===== config.mk =====
export PLATFORM = ihp-sg13g2
export DESIGN_NAME = dds_sweep_ctrl
export DESIGN_NICKNAME = d
export VERILOG_FILES = /design/src/rtl/dds_pkg.sv /design/src/rtl/dds_ftw_stepper.sv /design/src/rtl/dds_sweep_ctrl.sv
export SDC_FILE = /design/constraint.sdc
export NUM_CORES = 1
export LEC_CHECK = 0
export BUFFER_PORTS_ARGS = -buffer_cell sg13g2_buf_4
export CORE_UTILIZATION = 60
export DETAILED_ROUTE_END_ITERATION = 8
export GPL_TIMING_DRIVEN = 1
export PLACE_DENSITY_LB_ADDON = 0.1
export SYNTH_ARGS = -nofsm -noshare
export SYNTH_HDL_FRONTEND = slang
export SYNTH_SLANG_ARGS = --single-unit

===== constraint.sdc =====
create_clock -name clk -period 4.78 [get_ports clk]
set_input_delay 0.239 -clock clk [delete_from_list [all_inputs] [get_ports clk]]
set_output_delay 0.239 -clock clk [all_outputs]
set_load 0.05 [all_outputs]

===== src/rtl/dds_pkg.sv =====
// Shared types and default sizing for the DDS sweep controller.
// The DDS_TRIANGLE_SWEEP_EN macro (see dds_ftw_stepper) selects triangle vs. sawtooth sweeps.
package dds_pkg;

    localparam int FTW_W_DEFAULT      = 32;
    localparam int DWELL_W_DEFAULT    = 16;
    localparam int SETTLE_MAX_DEFAULT = 255;

    typedef enum logic [2:0] {
        IDLE   = 3'd0,
        LOAD   = 3'd1,
        SETTLE = 3'd2,
        DWELL  = 3'd3,
        STEP   = 3'd4
    } state_t;

endpackage


===== src/rtl/dds_ftw_stepper.sv =====
// Next-FTW calculation: overflow-safe increment, clamp to the stop bound, and pass-complete flag.
// With DDS_TRIANGLE_SWEEP_EN defined it also walks back down to start with underflow detection.
module dds_ftw_stepper
    import dds_pkg::*;
#(
    parameter int FTW_W = FTW_W_DEFAULT
) (
    input  logic [FTW_W-1:0] cur,
    input  logic [FTW_W-1:0] start,
    input  logic [FTW_W-1:0] step,
    input  logic [FTW_W-1:0] stop,
`ifdef DDS_TRIANGLE_SWEEP_EN
    input  logic             dir,
    output logic             dir_next,
`endif
    output logic [FTW_W-1:0] nxt,
    output logic             last
);

    logic [FTW_W:0] sum;
    logic           up_last;

    // The extra sum bit catches wrap-around so a wrapped FTW is never offered.
    always_comb begin
        sum     = {1'b0, cur} + {1'b0, step};
        up_last = sum[FTW_W] || (sum[FTW_W-1:0] > stop) || (step == '0) || (cur >= stop);
    end

`ifdef DDS_TRIANGLE_SWEEP_EN
    logic [FTW_W:0] diff;
    logic           down_ok;

    // dir: 0 = rising, 1 = falling. Turn-around points are never repeated.
    always_comb begin
        diff     = {1'b0, cur} - {1'b0, step};
        down_ok  = !diff[FTW_W] && (diff[FTW_W-1:0] >= start) && (cur > start);
        nxt      = start;
        last     = 1'b0;
        dir_next = dir;
        if (!dir) begin
            if (!up_last) begin
                nxt = sum[FTW_W-1:0];
            end else if (cur == start) begin
                last = 1'b1;
            end else if (down_ok) begin
                nxt      = diff[FTW_W-1:0];
                dir_next = 1'b1;
            end else begin
                dir_next = 1'b1;
            end
        end else begin
            if (down_ok) begin
                nxt = diff[FTW_W-1:0];
            end else if (cur > start) begin
                nxt = start;
            end else begin
                // Back at start: a continuous sweep rises again from here.
                last     = 1'b1;
                dir_next = 1'b0;
                nxt      = up_last ? start : sum[FTW_W-1:0];
            end
        end
    end
`else
    always_comb begin
        nxt  = up_last ? start : sum[FTW_W-1:0];
        last = up_last;
    end
`endif

endmodule


===== src/rtl/dds_sweep_ctrl.sv =====
// Linear FTW sweep sequencer: load, wait for stable DDS output, dwell, advance.
// Build option DDS_TRIANGLE_SWEEP_EN adds a rising/falling direction bit (triangle sweep).
module dds_sweep_ctrl
    import dds_pkg::*;
#(
    parameter int FTW_W      = FTW_W_DEFAULT,
    parameter int DWELL_W    = DWELL_W_DEFAULT,
    parameter int SETTLE_MAX = SETTLE_MAX_DEFAULT
) (
    input  logic               clk,
    input  logic               rst_sys,
    input  logic               cfg_start,
    input  logic [FTW_W-1:0]   cfg_ftw_start,
    input  logic [FTW_W-1:0]   cfg_ftw_step,
    input  logic [FTW_W-1:0]   cfg_ftw_stop,
    input  logic [DWELL_W-1:0] cfg_dwell,
    input  logic               cfg_continuous,
    input  logic               abort,
    input  logic               noise_en,
    output logic [FTW_W-1:0]   ftw_out,
    output logic               ftw_load,
    output logic               busy,
    output logic               point_tick,
    output logic               sweep_done,
    output logic               err_timeout
);

    localparam int SET_W = $clog2(SETTLE_MAX + 1);

    state_t             state_reg, state_next;
    logic [FTW_W-1:0]   cur_reg, cur_next;
    logic [FTW_W-1:0]   ftw_out_reg, ftw_out_next;
    logic [FTW_W-1:0]   start_reg, start_next;
    logic [FTW_W-1:0]   step_reg, step_next;
    logic [FTW_W-1:0]   stop_reg, stop_next;
    logic [DWELL_W-1:0] dwell_reg, dwell_next;
    logic               cont_reg, cont_next;
    logic [DWELL_W-1:0] dwell_cnt_reg, dwell_cnt_next;
    logic [SET_W-1:0]   settle_cnt_reg, settle_cnt_next;
    logic               ftw_load_reg, ftw_load_next;
    logic               point_tick_reg, point_tick_next;
    logic               sweep_done_reg, sweep_done_next;
    logic               err_reg, err_next;
    logic [FTW_W-1:0]   stepper_nxt;
    logic               stepper_last;

`ifdef DDS_TRIANGLE_SWEEP_EN
    logic dir_reg, dir_next, stepper_dir;
`endif

    dds_ftw_stepper #(
        .FTW_W (FTW_W)
    ) u_stepper (
        .cur      (cur_reg),
        .start    (start_reg),
        .step     (step_reg),
        .stop     (stop_reg),
`ifdef DDS_TRIANGLE_SWEEP_EN
        .dir      (dir_reg),
        .dir_next (stepper_dir),
`endif
        .nxt      (stepper_nxt),
        .last     (stepper_last)
    );

    always_ff @(posedge clk) begin
        if (rst_sys) begin
            state_reg      <= IDLE;
            cur_reg        <= '0;
            ftw_out_reg    <= '0;
            start_reg      <= '0;
            step_reg       <= '0;
            stop_reg       <= '0;
            dwell_reg      <= '0;
            cont_reg       <= 1'b0;
            dwell_cnt_reg  <= '0;
            settle_cnt_reg <= '0;
            ftw_load_reg   <= 1'b0;
            point_tick_reg <= 1'b0;
            sweep_done_reg <= 1'b0;
            err_reg        <= 1'b0;
`ifdef DDS_TRIANGLE_SWEEP_EN
            dir_reg        <= 1'b0;
`endif
        end else begin
            state_reg      <= state_next;
            cur_reg        <= cur_next;
            ftw_out_reg    <= ftw_out_next;
            start_reg      <= start_next;
            step_reg       <= step_next;
            stop_reg       <= stop_next;
            dwell_reg      <= dwell_next;
            cont_reg       <= cont_next;
            dwell_cnt_reg  <= dwell_cnt_next;
            settle_cnt_reg <= settle_cnt_next;
            ftw_load_reg   <= ftw_load_next;
            point_tick_reg <= point_tick_next;
            sweep_done_reg <= sweep_done_next;
            err_reg        <= err_next;
`ifdef DDS_TRIANGLE_SWEEP_EN
            dir_reg        <= dir_next;
`endif
        end
    end

    always_comb begin
        state_next      = state_reg;
        cur_next        = cur_reg;
        ftw_out_next    = ftw_out_reg;
        start_next      = start_reg;
        step_next       = step_reg;
        stop_next       = stop_reg;
        dwell_next      = dwell_reg;
        cont_next       = cont_reg;
        dwell_cnt_next  = dwell_cnt_reg;
        settle_cnt_next = settle_cnt_reg;
        ftw_load_next   = 1'b0;
        point_tick_next = 1'b0;
        sweep_done_next = 1'b0;
        err_next        = err_reg;
`ifdef DDS_TRIANGLE_SWEEP_EN
        dir_next        = dir_reg;
`endif

        // abort in IDLE also suppresses a coincident cfg_start.
        if (abort && (state_reg != IDLE)) begin
            state_next = IDLE;
        end else begin
            case (state_reg)
                IDLE: begin
                    if (cfg_start && !abort) begin
                        start_next      = cfg_ftw_start;
                        step_next       = cfg_ftw_step;
                        stop_next       = cfg_ftw_stop;
                        dwell_next      = cfg_dwell;
                        cont_next       = cfg_continuous;
                        cur_next        = cfg_ftw_start;
                        err_next        = 1'b0;
                        dwell_cnt_next  = '0;
                        settle_cnt_next = '0;
`ifdef DDS_TRIANGLE_SWEEP_EN
                        dir_next        = 1'b0;
`endif
                        state_next      = LOAD;
                    end
                end
                LOAD: begin
                    ftw_out_next    = cur_reg;
                    ftw_load_next   = 1'b1;
                    settle_cnt_next = '0;
                    state_next      = SETTLE;
                end
                SETTLE: begin
                    if (noise_en) begin
                        dwell_cnt_next = (dwell_reg == '0) ? '0 : dwell_reg - DWELL_W'(1);
                        state_next     = DWELL;
                    end else if (settle_cnt_reg == SET_W'(SETTLE_MAX - 1)) begin
                        err_next   = 1'b1;
                        state_next = IDLE;
                    end else begin
                        settle_cnt_next = settle_cnt_reg + SET_W'(1);
                    end
                end
                DWELL: begin
                    // Losing stability restarts both the settle wait and the full dwell.
                    if (!noise_en) begin
                        settle_cnt_next = '0;
                        state_next      = SETTLE;
                    end else if (dwell_cnt_reg == '0) begin
                        point_tick_next = 1'b1;
                        state_next      = STEP;
                    end else begin
                        dwell_cnt_next = dwell_cnt_reg - DWELL_W'(1);
                    end
                end
                STEP: begin
                    if (stepper_last && !cont_reg) begin
                        sweep_done_next = 1'b1;
                        state_next      = IDLE;
                    end else begin
                        cur_next   = stepper_nxt;
`ifdef DDS_TRIANGLE_SWEEP_EN
                        dir_next   = stepper_dir;
`endif
                        state_next = LOAD;
                    end
                end
                default: state_next = IDLE;
            endcase
        end
    end

    assign ftw_out     = ftw_out_reg;
    assign ftw_load    = ftw_load_reg;
    assign busy        = (state_reg != IDLE);
    assign point_tick  = point_tick_reg;
    assign sweep_done  = sweep_done_reg;
    assign err_timeout = err_reg;

endmodule


# Word level (Yosys, flattened, before mapping)
# Index checks and enable logic that the tools add are counted.
# word_totals
input_bits	118
reg_bits	208
out_inout_bits	37
wordCells	96
# op_classes
n_bitwise	4
mux	29
order_cmp	2
n_reduce_logical	27
addsub	4
n_eq_ne	16
# op_table
cell	count
$mux W32	3
$mux W16	5
$pmux W32 S2	1
$pmux W16 S3	1
$add A32 B32 Y33	1
$ge A32 B32 Y1	1
$gt A32 B32 Y1	1
$logic_not A16 Y1	2
$logic_not A32 Y1	1
$mux W8	4
$pmux W8 S4	1
$sub A16 B1 Y16 const B	2
$ne A2 B2 Y1 const B	9
$mux W3	5
$pmux W3 S5	1
$reduce_and A6 Y1	2
$add A8 B1 Y8 const B	1
$eq A8 B8 Y1 const B	1
$mux W1	7
$eq A3 B2 Y1 const B	2
$ne A3 B3 Y1 const B	2
$reduce_and A3 Y1	2
$reduce_bool A3 Y1	2
$reduce_and A5 Y1	1
15 further kinds	24

# Logic depth before layout (Yosys ltp)
# Gate-level depths: netlist of the first run.
# depth
depth_word	8
depth_mapped	24
ltp_nobuf	15

# Modules after synthesis
# A second synthesis of the first run with hierarchy kept.
# unflattened
cells_unflattened	2154
area_unflattened_um2	28474.5
# by_module_without_submodules
mod	area_each_um2	seq_area_each_um2	cells_per_inst	instances
dds_sweep_ctrl	18009.1	10189.7	1111	1
dds_ftw_stepper	10465.3	0.0	1043	1

# Least setup slack after synthesis of the first run
# OpenSTA, ideal clock, no wires.
# synth_timing
path_type	register to register
startpoint	register cur_reg[0]
endpoint	register cur_reg[11]
synth_period_minus_slack_ns	2.809
t_arrival_ns	2.671
setup_slack_ns	1.971
stages_incl_launch_ff	23
setup_ns	0.138
required_time_ns	4.642
path_buffers	7
path_cell_list	dfrbpq_1 -> buf_8 -> nand2_1 -> buf_4 -> a221oi_1 -> or3_1 -> buf_4 -> a22oi_1 -> buf_4 -> a221oi_1 -> or4_2 -> nor2b_1 -> mux2_1 -> or4_1 -> a21o_1 -> a221oi_1 -> a21oi_2 -> buf_8 -> o21ai_1 -> buf_8 -> buf_8 -> a21oi_2 -> a221oi_1
# synth_via
elab_chain_cells	8
elab_cells_between_ends	12
cone_classes	add/sub: 1; order compare: 2; eq/ne: 1; mux: 3; reduce/logical: 5
# synth_lines
item	line_no	rtl
start: declaration	dds_sweep_ctrl.sv:31	logic [FTW_W-1:0] cur_reg, cur_next;
start signal: assignment	dds_sweep_ctrl.sv:87	cur_reg <= cur_next;
$add A32 B32 Y33	dds_ftw_stepper.sv:25	sum = {1'b0, cur} + {1'b0, step};
$gt A32 B32 Y1	dds_ftw_stepper.sv:26	up_last = sum[FTW_W] || (sum[FTW_W-1:0] > stop) || (step == '0) || (cur >= stop);
$logic_or A1 B1 Y1 (3 in series)	dds_ftw_stepper.sv:26	
$mux W32 / $logic_and A1 B1 Y1 (equally long branches)	dds_ftw_stepper.sv:66, dds_sweep_ctrl.sv:177	
$mux W32 / $ne A2 B2 Y1 (equally long branches)	--	
$pmux W32 S2 / $reduce_and A4 Y1 (equally long branches)	--	
# Several ways; a longest one is shown, not always the timed one. The select of a mux whose other input is x is not followed.
# A chain may end at the register's enable or synchronous reset.

# Worst setup path in the final report of the first run
# layout_timing
startpoint	register step_reg[0]
endpoint	register cur_reg[22]
# layout_via
elab_chain_cells	8
elab_cells_between_ends	12
cone_classes	add/sub: 1; order compare: 1; eq/ne: 1; mux: 3; reduce/logical: 6
# layout_lines
item	line_no	rtl
start: declaration	dds_sweep_ctrl.sv:34	logic [FTW_W-1:0] step_reg, step_next;
start signal: assignment	dds_sweep_ctrl.sv:90	step_reg <= step_next;
$add A32 B32 Y33	dds_ftw_stepper.sv:25	
$gt A32 B32 Y1	dds_ftw_stepper.sv:26	
$logic_or A1 B1 Y1 (3 in series)	dds_ftw_stepper.sv:26	
$mux W32 / $logic_and A1 B1 Y1 (equally long branches)	dds_ftw_stepper.sv:66, dds_sweep_ctrl.sv:177	
$mux W32 / $ne A2 B2 Y1 (equally long branches)	--	
$pmux W32 S2 / $reduce_and A4 Y1 (equally long branches)	--	
# Several ways; a longest one is shown, not always the timed one. The select of a mux whose other input is x is not followed.

==> impl_metrics.json, run 1 <==
{
  "run_status": "finished clean",
  "clk_path_buf_depth": 3,
  "crit_family": "simple AND/OR/NAND/NOR gates",
  "yosysMostFrequentCell": "nand2_1",
  "avgSynthCellArea_um2": 13.8,
  "synth_top_area_frac": 0.376,
  "fin_area_um2": 30800,
  "row_count": 55,
  "die_x_um": 247,
  "hold_ws_ns": 0.0968,
  "dp.cells": 2220,
  "ys.flop_type": "dfrbpq_1",
  "detail_route.drc_violations": 0,
  "clk_pin_slew_ns": 0.03,
  "cts_setup_buffers": 0,
  "yosysUniqueCellTypes": 39,
  "fill_cells": 2219,
  "worstPathCellList": "nand2_1 -> a221oi_1 -> nor3_1 -> a21o_1 -> buf_1 -> buf_1 -> a21oi_1 -> nor4_1 -> nand4_1 -> nor4_1 -> nand3_1 -> and2_1 -> nand4_1 -> a21oi_2 -> o21ai_1 -> buf_1 -> buf_1 -> a21oi_2 -> a221oi_1",
  "final-hold-violation-count": 0,
  "hold_end": "stop_reg[0]",
  "slew-limit-headroom": 0.690,
  "numCtsBuffers": 31,
  "rrSetupSlack_ns": 0.68,
  "vdd_drop_max_v": 0.00306,
  "p_leak_nw": 983,
  "syn2layout_area_growth_pct": 13.7,
  "cts_hold_buffers": 0,
  "fin_util": 0.698,
  "hp-start": "cfg_ftw_stop[0]",
  "critPathBufInv": 4,
  "power_frac_comb": 0.174,
  "worstMarginPinSlew_ns": 0.777,
  "dp_hpwl_um": 48300,
  "nNetsFinal": 2371,
  "syn-instance-count": 1957,
  "slew_viol_final": 0,
  "netlist_area_um2": 27100,
  "cp_slowest_stage_delay_ns": 0.47,
  "drive_gt1_frac": 0.0990,
  "instances_no_fill": 2253,
  "min_period_ns": 4.10,
  "seq_area_frac_synth": 0.376,
  "seqPwrFrac": 0.528,
  "die_y_um": 247,
  "drv_fanout": 0,
  "p_switching_w": 0.00108,
  "grt_pass1_vias": 13940,
  "worst_r2r_startpoint": "step_reg[0]",
  "ys_seq_elements": 208,
  "synth_top_area_cell": "dfrbpq_1",
  "slowest_stage": "o21ai_1",
  "cap_violations": 0,
  "dieArea_um2": 61200,
  "setup-violations-final": 0,
  "ys_warn_count": 1,
  "postRouteAntennaNets": 0,
  "drtPass1Iterations": 5,
  "cp-end-kind": "flip-flop",
  "portBuffers": 154,
  "via_count": 14223,
  "drt-vias-per-instance": 6.31,
  "core_area_um2": 44100,
  "synthTopCellsByArea": "dfrbpq_1 (38%), nand2_1 (10%), a21oi_1 (7.5%), o21ai_1 (3.8%), nor2_1 (3.6%)",
  "cts_resized": 0,
  "root_buffer": "buf_8",
  "cp_data_arrival_time_ns": 4.27,
  "rsz0062_at_grt": "false",
  "critPathMaxFanout": 8,
  "antenna_found_initial": 0,
  "worstSetupStartpointType": "flip-flop",
  "routed_wl_um": 59300,
  "rr_worst_depth": 19,
  "grt_max_degree": 9,
  "pin_count": 155,
  "placed_area_um2": 29400,
  "period_share": 0.859,
  "clkPwrFrac": 0.298,
  "switching_share": 0.225,
  "timing.clock.skew_ns": 0.0140,
  "grt.total_usage": 0.125,
  "p_per_area_nw_per_um2": 157,
  "initial_core_util": 0.614,
  "cts.sinks": 208,
  "critical_path_required_ns": 4.94,
  "hold_path.class": "in2reg",
  "crit_type": "reg2reg",
  "holdPathStages": 3,
  "internal-power_w": 0.00374,
  "place.gp.congestion": 0.532,
  "max_freq_ghz": 0.244,
  "insertion_delay_ns": 0.31,
  "grt_overflow": 0,
  "tns_ns": 0,
  "tapCellCount": 0,
  "grt_pass1_wl_um": 92200,
  "crit_path_frequent_cell": "buf_1",
  "antenna_cells": 0,
  "first_iter_violations": 921,
  "cts_max_level": 2,
  "cts_tree": "done",
  "synth_commonest_cells": "nand2_1 (385), a21oi_1 (225), dfrbpq_1 (208), nor2_1 (134), buf_1 (133)",
  "wl_per_cell_um": 26.3,
  "reg2reg_to": "cur_reg[22]"
}
[worst min-delay path, stage by stage]
cell and delay, ns:
buf_4 0.06, nand2_1 0.03, a21oi_1 0.04
[worst max path at each step]
stage | from | to | slack, ns | cells after the start
floorplan | cur_reg[0] | cur_reg[11] | 1.97 | 22
global placement | step_reg[0] | cur_reg[14] | 1.00 | 19
detailed placement | step_reg[0] | cur_reg[22] | 0.79 | 19
CTS | step_reg[0] | cur_reg[22] | 0.77 | 19
global route | step_reg[0] | cur_reg[22] | 0.36 | 19
finish | step_reg[0] | cur_reg[22] | 0.68 | 19
[final cells by class]
type	count	area [um2]	share of cell area
tie	208	1510	0.0490
sequential	208	10200	0.331
timing repair buffer	291	3230	0.105
multi-input combinational	1458	14200	0.461
inverter	55	299	0.00972
clock buffer	33	1390	0.0451
[logic make-up (layout without fill, tap and decap cells)]
family | count (synthesis) | after routing | share of synthesized area
other | 1 | 208 | 0.000268
XOR/XNOR | 90 | 90 | 0.0482
flip-flops | 208 | 208 | 0.376
AO/OA/AOI/OAI | 466 | 466 | 0.175
AND/OR/NAND/NOR | 869 | 869 | 0.278
buffers and inverters | 290 | 379 | 0.0998
multiplexers | 33 | 33 | 0.0221
[layout by cell type (no fill, tap or decap), types with 13 or more instances in the layout]
cell,n
a21o_1,25
a21oi_1,225
a21oi_2,13
a221oi_1,51
a22oi_1,40
and2_1,34
and3_1,21
and4_1,15
buf_1,137
buf_16,28
buf_4,154
dfrbpq_1,208
inv_1,55
mux2_1,33
nand2_1,385
nand2b_1,23
nand3_1,37
nand3b_1,17
nand4_1,20
nor2_1,134
nor2b_1,28
nor3_1,56
nor4_1,22
o21ai_1,112
or2_1,21
or3_1,22
tiehi,208
xnor2_1,63
xor2_1,27
[stage by stage]
step,worst slack (ns),total power [W]
floorplan,1.97,0.00322
global placement,1.00,0.00337
detailed placement,0.795,0.00338
CTS,0.767,0.00481
global route,0.356,0.00498
finish,0.676,0.00483
[power groups by stage]
| stage | Sequential (W) | Clock [W] | Combinational [W] |
|---|---|---|---|
| 6_report | 0.00255 | 0.00144 | 0.000839 |
| 5_1_grt | 0.00256 | 0.00151 | 0.000913 |
| 4_1_cts | 0.00255 | 0.00144 | 0.000822 |
| 3_5_place_dp | 0.00257 | 0 | 0.000817 |
| 3_3_place_gp | 0.00256 | 0 | 0.000802 |
| 2_1_floorplan | 0.00252 | 0 | 0.000699 |
[metal layers]
| layer | up-vias | global-route usage | wire (um) |
|---|---|---|---|
| Metal2 | 6535 | 0.311 | 30000 |
| Metal3 | 503 | 0.196 | 26000 |
| Metal5 | - | 0 | 49 |
| Metal1 | 7176 | - | - |
| Metal4 | 9 | 0.00567 | 3190 |
No activity file was read; power rests on OpenSTA's default activity.
==> inputs of run 2 (changes only) <==
ABC_AREA = 1   (was unset)
clock period = 5.2 ns   (was 4.78 ns; I/O delays follow)
==> run 2 against run 1 <==
Synthesized cell count decreased by 10%; combinational power increased by 74%; clock skew decreased by 0.0083 ns; synthesized area decreased by 15%; global-route usage decreased by 0.33 points; critical path depth increased by 21; clock power decreased by 9.7%; maximum frequency increased by 3.7%; non-clock buffer count decreased by 25; first-iteration DRC count decreased by 10%; cell count decreased by 3.2%; largest cell class unchanged.
==> impl_metrics.json, run 2 <==
{
  "min_period_ns": 3.96,
  "pin_count": 155,
  "ys_warn_count": 1,
  "cp_data_arrival_time_ns": 4.13,
  "die_y_um": 231,
  "insertion_delay_ns": 0.30,
  "tns_ns": 0,
  "portBuffers": 154,
  "slowest_stage": "xor2_1",
  "antenna_found_initial": 0,
  "crit_type": "reg2reg",
  "core_area_um2": 37600,
  "cp_slowest_stage_delay_ns": 0.26,
  "period_share": 0.761,
  "drive_gt1_frac": 0.127,
  "cts.sinks": 208,
  "ys_seq_elements": 208,
  "tapCellCount": 0,
  "die_x_um": 231,
  "hold_path.class": "in2reg",
  "drtPass1Iterations": 5,
  "fill_cells": 1794,
  "multiInputGateArea_um2": 10300,
  "postRouteAntennaNets": 0,
  "detail_route.drc_violations": 0,
  "slew_viol_final": 0,
  "hp-start": "cfg_dwell[11]",
  "rsz0062_at_grt": "false",
  "sequential_cell_area_um2": 10200,
  "synth_top_area_frac": 0.444,
  "wl_per_cell_um": 22.9,
  "grt_max_degree": 9,
  "worst_r2r_startpoint": "cur_reg[0]",
  "yosys.area_share.simple": 0.254,
  "worst_slack_ns": 1.24,
  "first_iter_violations": 825,
  "fin_util": 0.746,
  "timing.clock.skew_ns": 0.00568,
  "vdd_drop_max_v": 0.0252,
  "cts_tree": "done",
  "layout_common_cells": "inv_1 (288), nand2_1 (274), a21oi_1 (219), dfrbpq_1 (208), tiehi (208)",
  "yosysUniqueCellTypes": 32,
  "worstMarginPinSlew_ns": 0.379,
  "p_per_area_nw_per_um2": 191,
  "clk_path_buf_depth": 3,
  "synth_comb_area_leader": "simple AND/OR/NAND/NOR gates",
  "layout_commonest_cell": "inv_1",
  "drt-vias-per-instance": 5.57,
  "avgSynthCellArea_um2": 13.0,
  "syn2layout_area_growth_pct": 22.1,
  "wl_metal3_um": 21800,
  "place.gp.congestion": 0.523,
  "instances_no_fill": 2181,
  "synthTopCellsByArea": "dfrbpq_1 (44%), nand2_1 (8.7%), a21oi_1 (8.7%), o21ai_1 (7.2%), inv_1 (6.8%)",
  "route.metal4.wl_um": 2390,
  "grt.total_usage": 0.122,
  "critPathMaxFanout": 8,
  "max_freq_ghz": 0.253,
  "synth_commonest_cells": "inv_1 (288), nand2_1 (274), a21oi_1 (219), dfrbpq_1 (208), nor2_1 (198)",
  "antenna_cells": 0,
  "nNetsFinal": 2299,
  "dp.cells": 2148,
  "drv_fanout": 0,
  "cts_resized": 0,
  "initial_core_util": 0.611,
  "p_leak_nw": 763,
  "syn-instance-count": 1761,
  "via_count": 12149,
  "critical_path_required_ns": 5.37,
  "final-hold-violation-count": 0,
  "routed_wl_um": 49900,
  "clk_pin_slew_ns": 0.03,
  "yosysMostFrequentCell": "inv_1",
  "cp-startpoint": "cur_reg[0]",
  "row_count": 51,
  "dieArea_um2": 53200,
  "root_buffer": "buf_8",
  "crit_path_frequent_cell": "nand2_2",
  "setup-violations-final": 0,
  "grt_pass1_wl_um": 78200,
  "worstSetupStartpointType": "flip-flop",
  "grt_overflow": 0,
  "place_ws_ns": 1.35,
  "cap_violations": 0,
  "seq_area_frac_synth": 0.444,
  "numCtsBuffers": 31,
  "synth-compound-area-share": 0.169,
  "muxShareOfSynthArea": 0,
  "ys.flop_type": "dfrbpq_1",
  "cts_setup_buffers": 0,
  "synth_xor_area_frac": 0.0253,
  "synth_top_area_cell": "dfrbpq_1",
  "slew-limit-headroom": 0.849,
  "dp_hpwl_um": 41400,
  "grt_pass1_vias": 11994,
  "drt-metal2-wl_um": 25600,
  "run_status": "finished clean",
  "cts_hold_buffers": 0,
  "cts_max_level": 2,
  "netlist_area_um2": 23000,
  "cp-end-kind": "flip-flop"
}
## run 2: layer usage
layer / up-vias / global-route usage / share of wire
Metal1: 6375 / - / -
Metal2: 5393 / 0.307 / 0.51
Metal3: 373 / 0.191 / 0.44
Metal4: 8 / 0.00228 / 0.048
Metal5: - / 0 / 0.0013
## run 2: report_power, final
group / internal [W] / switching (W)
Combinational: 0.000498 / 0.000963
Clock: 0.000848 / 0.000456
Sequential: 0.00249 / 0.0000991
Total: 0.00384 / 0.00152
## run 2: area by class of cell
type                            count  area share
Clock buffer                       33      0.0495
Sequential cell                   208       0.364
Timing Repair Buffer              266       0.109
Inverter                          292      0.0570
Tie cell                          208      0.0539
Multi-Input combinational cell   1174       0.367
## run 2: kinds of logic (layout without fill, tap and decap cells)
logic type      Yosys count  after routing
compound gates          421            421
xor+xnor                 40             40
buf+inv                 378            591
flops                   208            208
other cells               1            208
simple gates            713            713
## run 2: path summary, 6_finish.rpt
kind,endpoint,slack (ns),depth (start not counted)
worst max-delay path,cur_reg[6],1.24,40
worst min-delay path,dwell_reg[11],0.16,3
worst max register to register,cur_reg[6],1.24,40
worst min register to register,ftw_out[30],0.29,2
## run 2: per-stage QoR
| stage | hold WS [ns] | power, W | area [um2] |
|---|---|---|---|
| global placement | 0.277 | 0.00398 | 26600 |
| floorplan | 0.264 | 0.00366 | 24500 |
| global route | 0.133 | 0.00559 | 28000 |
| CTS | 0.134 | 0.00534 | 28000 |
| detailed placement | 0.281 | 0.00403 | 26600 |
| finish | 0.163 | 0.00536 | 28000 |
## run 2: worst max-delay path: cells and delay by family (launching register included)
family | cells | cell delay, ns
and+or+nand+nor | 33 | 2.50
xor gates and xnor gates | 2 | 0.41
AOI/OAI and AO/OA | 1 | 0.07
DFF | 1 | 0.22
buffers and inverters | 4 | 0.65
==> inputs of run 3 (changes only) <==
clock period = 4 ns   (was 5.2 ns; I/O delays follow)
==> run 3 against run 2 <==
Final area grew 0.41%; combinational power grew 34%; maximum frequency grew 8.1%; sequential cell count is the same; global-route usage is essentially flat; critical path depth grew 2; wire length grew 0.30%.
==> impl_metrics.json, run 3 (synthesized netlist as in run 2, its figures left out) <==
{
  "run_status": "finished clean",
  "tns_ns": 0,
  "initial_core_util": 0.611,
  "die_x_um": 231,
  "worst_slack_ns": 0.337,
  "grt_pass1_wl_um": 77900,
  "slew-limit-headroom": 0.851,
  "fill_cells": 1796,
  "multiInputGateArea_um2": 10300,
  "grt_pass1_vias": 12042,
  "detail_route.drc_violations": 0,
  "critical_path_required_ns": 4.18,
  "drv_fanout": 0,
  "portBuffers": 154,
  "routed_wl_um": 50000,
  "first_iter_violations": 770,
  "via_count": 12216,
  "row_count": 51,
  "rrSetupSlack_ns": 0.34,
  "worstSetupStartpointType": "flip-flop",
  "slew_viol_final": 0,
  "pin_count": 155,
  "timing.clock.skew_ns": 0.0128,
  "numCtsBuffers": 31,
  "slowest_stage": "xor2_1",
  "min_period_ns": 3.66,
  "cts.sinks": 208,
  "dp_hpwl_um": 41200,
  "postRouteAntennaNets": 0,
  "root_buffer": "buf_8",
  "crit_path_frequent_cell": "nand2_2",
  "dp.cells": 2153,
  "grt.total_usage": 0.122,
  "max_freq_ghz": 0.273,
  "crit_type": "reg2reg",
  "cp-endpoint": "cur_reg[4]",
  "hold_path.class": "in2reg",
  "place_ws_ns": 0.206,
  "cap_violations": 0,
  "sequential_cell_area_um2": 10200,
  "antenna_cells": 0,
  "core_area_um2": 37600,
  "critPathMaxFanout": 8,
  "vdd_drop_max_v": 0.00535,
  "grt_max_degree": 9,
  "drive_gt1_frac": 0.131,
  "setup-violations-final": 0,
  "place.gp.congestion": 0.531,
  "layout_commonest_cell": "inv_1",
  "p_per_area_nw_per_um2": 249,
  "die_y_um": 231,
  "clk_pin_slew_ns": 0.03,
  "period_share": 0.916,
  "instances_no_fill": 2191,
  "cp_data_arrival_time_ns": 3.85,
  "layout_common_cells": "inv_1 (288), nand2_1 (273), a21oi_1 (219), dfrbpq_1 (208), tiehi (208)",
  "cts_max_level": 2,
  "cts_hold_buffers": 0,
  "syn2layout_area_growth_pct": 22.6,
  "drtPass1Iterations": 5,
  "tapCellCount": 0,
  "hp-start": "cfg_dwell[12]",
  "cp-end-kind": "flip-flop",
  "worst_r2r_startpoint": "cur_reg[0]",
  "hold_ws_ns": 0.0963,
  "drt-vias-per-instance": 5.58,
  "rr_worst_depth": 42,
  "cp-startpoint": "cur_reg[0]",
  "antenna_found_initial": 0,
  "reg2reg_to": "cur_reg[4]",
  "cp_slowest_stage_delay_ns": 0.23,
  "clk_path_buf_depth": 3,
  "cts_tree": "done",
  "worstMarginPinSlew_ns": 0.373,
  "dieArea_um2": 53200,
  "insertion_delay_ns": 0.30,
  "nNetsFinal": 2309,
  "final-hold-violation-count": 0,
  "grt_overflow": 0,
  "wl_per_cell_um": 22.8,
  "p_leak_nw": 752
}
==> run 3: changes by cell type in the layout (fill, tap and decap cells not counted) <==
| cell | change |
|---|---|
| buf_8 | +1 |
| nor2_1 | -2 |
| buf_2 | +5 |
| buf_1 | +3 |
| buf_4 | +1 |
| nand2_1 | -1 |
| nand2_2 | +1 |
| nor2_2 | +2 |
==> run 3: area by class of cell <==
type                    count  share of cell area
multi-input cells        1174               0.366
flip-flops and latches    208               0.362
repair buffers            276               0.112
inverters                 292              0.0567
tie cells                 208              0.0536
clock buffers              33              0.0493
==> run 3: metrics by stage <==
| step | util | area [um2] | power, W |
|---|---|---|---|
| after global routing | 0.749 | 28100 | 0.00732 |
| final | 0.749 | 28100 | 0.00701 |
| after global placement | 0.711 | 26700 | 0.00522 |
| after floorplan | - | 24500 | 0.00476 |
| after CTS | 0.747 | 28100 | 0.00697 |
| after detailed placement | 0.711 | 26700 | 0.00526 |
==> run 3: worst min path at each step <==
stage                                   end  slack (ns)  cells after the start
after global routing           step_reg[24]        0.07                      3
after detailed placement  settle_cnt_reg[4]        0.28                      2
after global placement    settle_cnt_reg[4]        0.27                      2
after floorplan           settle_cnt_reg[4]        0.26                      2
after CTS                     dwell_reg[13]        0.08                      3
final                         dwell_reg[12]         0.1                      3
==> run 3: where the power goes <==
part / internal [W] / switching, W
logic: 0.000676 / 0.00128
clock network: 0.00110 / 0.000594
registers: 0.00324 / 0.000125
==> run 3: what timing repair did <==
action                                  4_1_cts  5_1_grt
setup buffers                                 0        5
resized for setup                             0        9
endpoints found under the hold margin         0        0
endpoints found under the setup margin        0       13
==> run 3: critical path: cells and delay by family, from the launching register on <==
kind / cells / cell delay, ns
AO/OA/AOI/OAI: 2 / 0.15
flip-flops: 1 / 0.22
XOR/XNOR: 1 / 0.23
AND/OR/NAND/NOR: 32 / 2.30
buffers and inverters: 7 / 0.65
==> run 3: metal layers <==
layer / up-vias / track usage / wire length [um]
Metal1: 6404 / - / -
Metal2: 5410 / 0.305 / 25200
Metal3: 398 / 0.194 / 22100
Metal4: 4 / 0.00154 / 2690
Metal5: - / 0 / 43
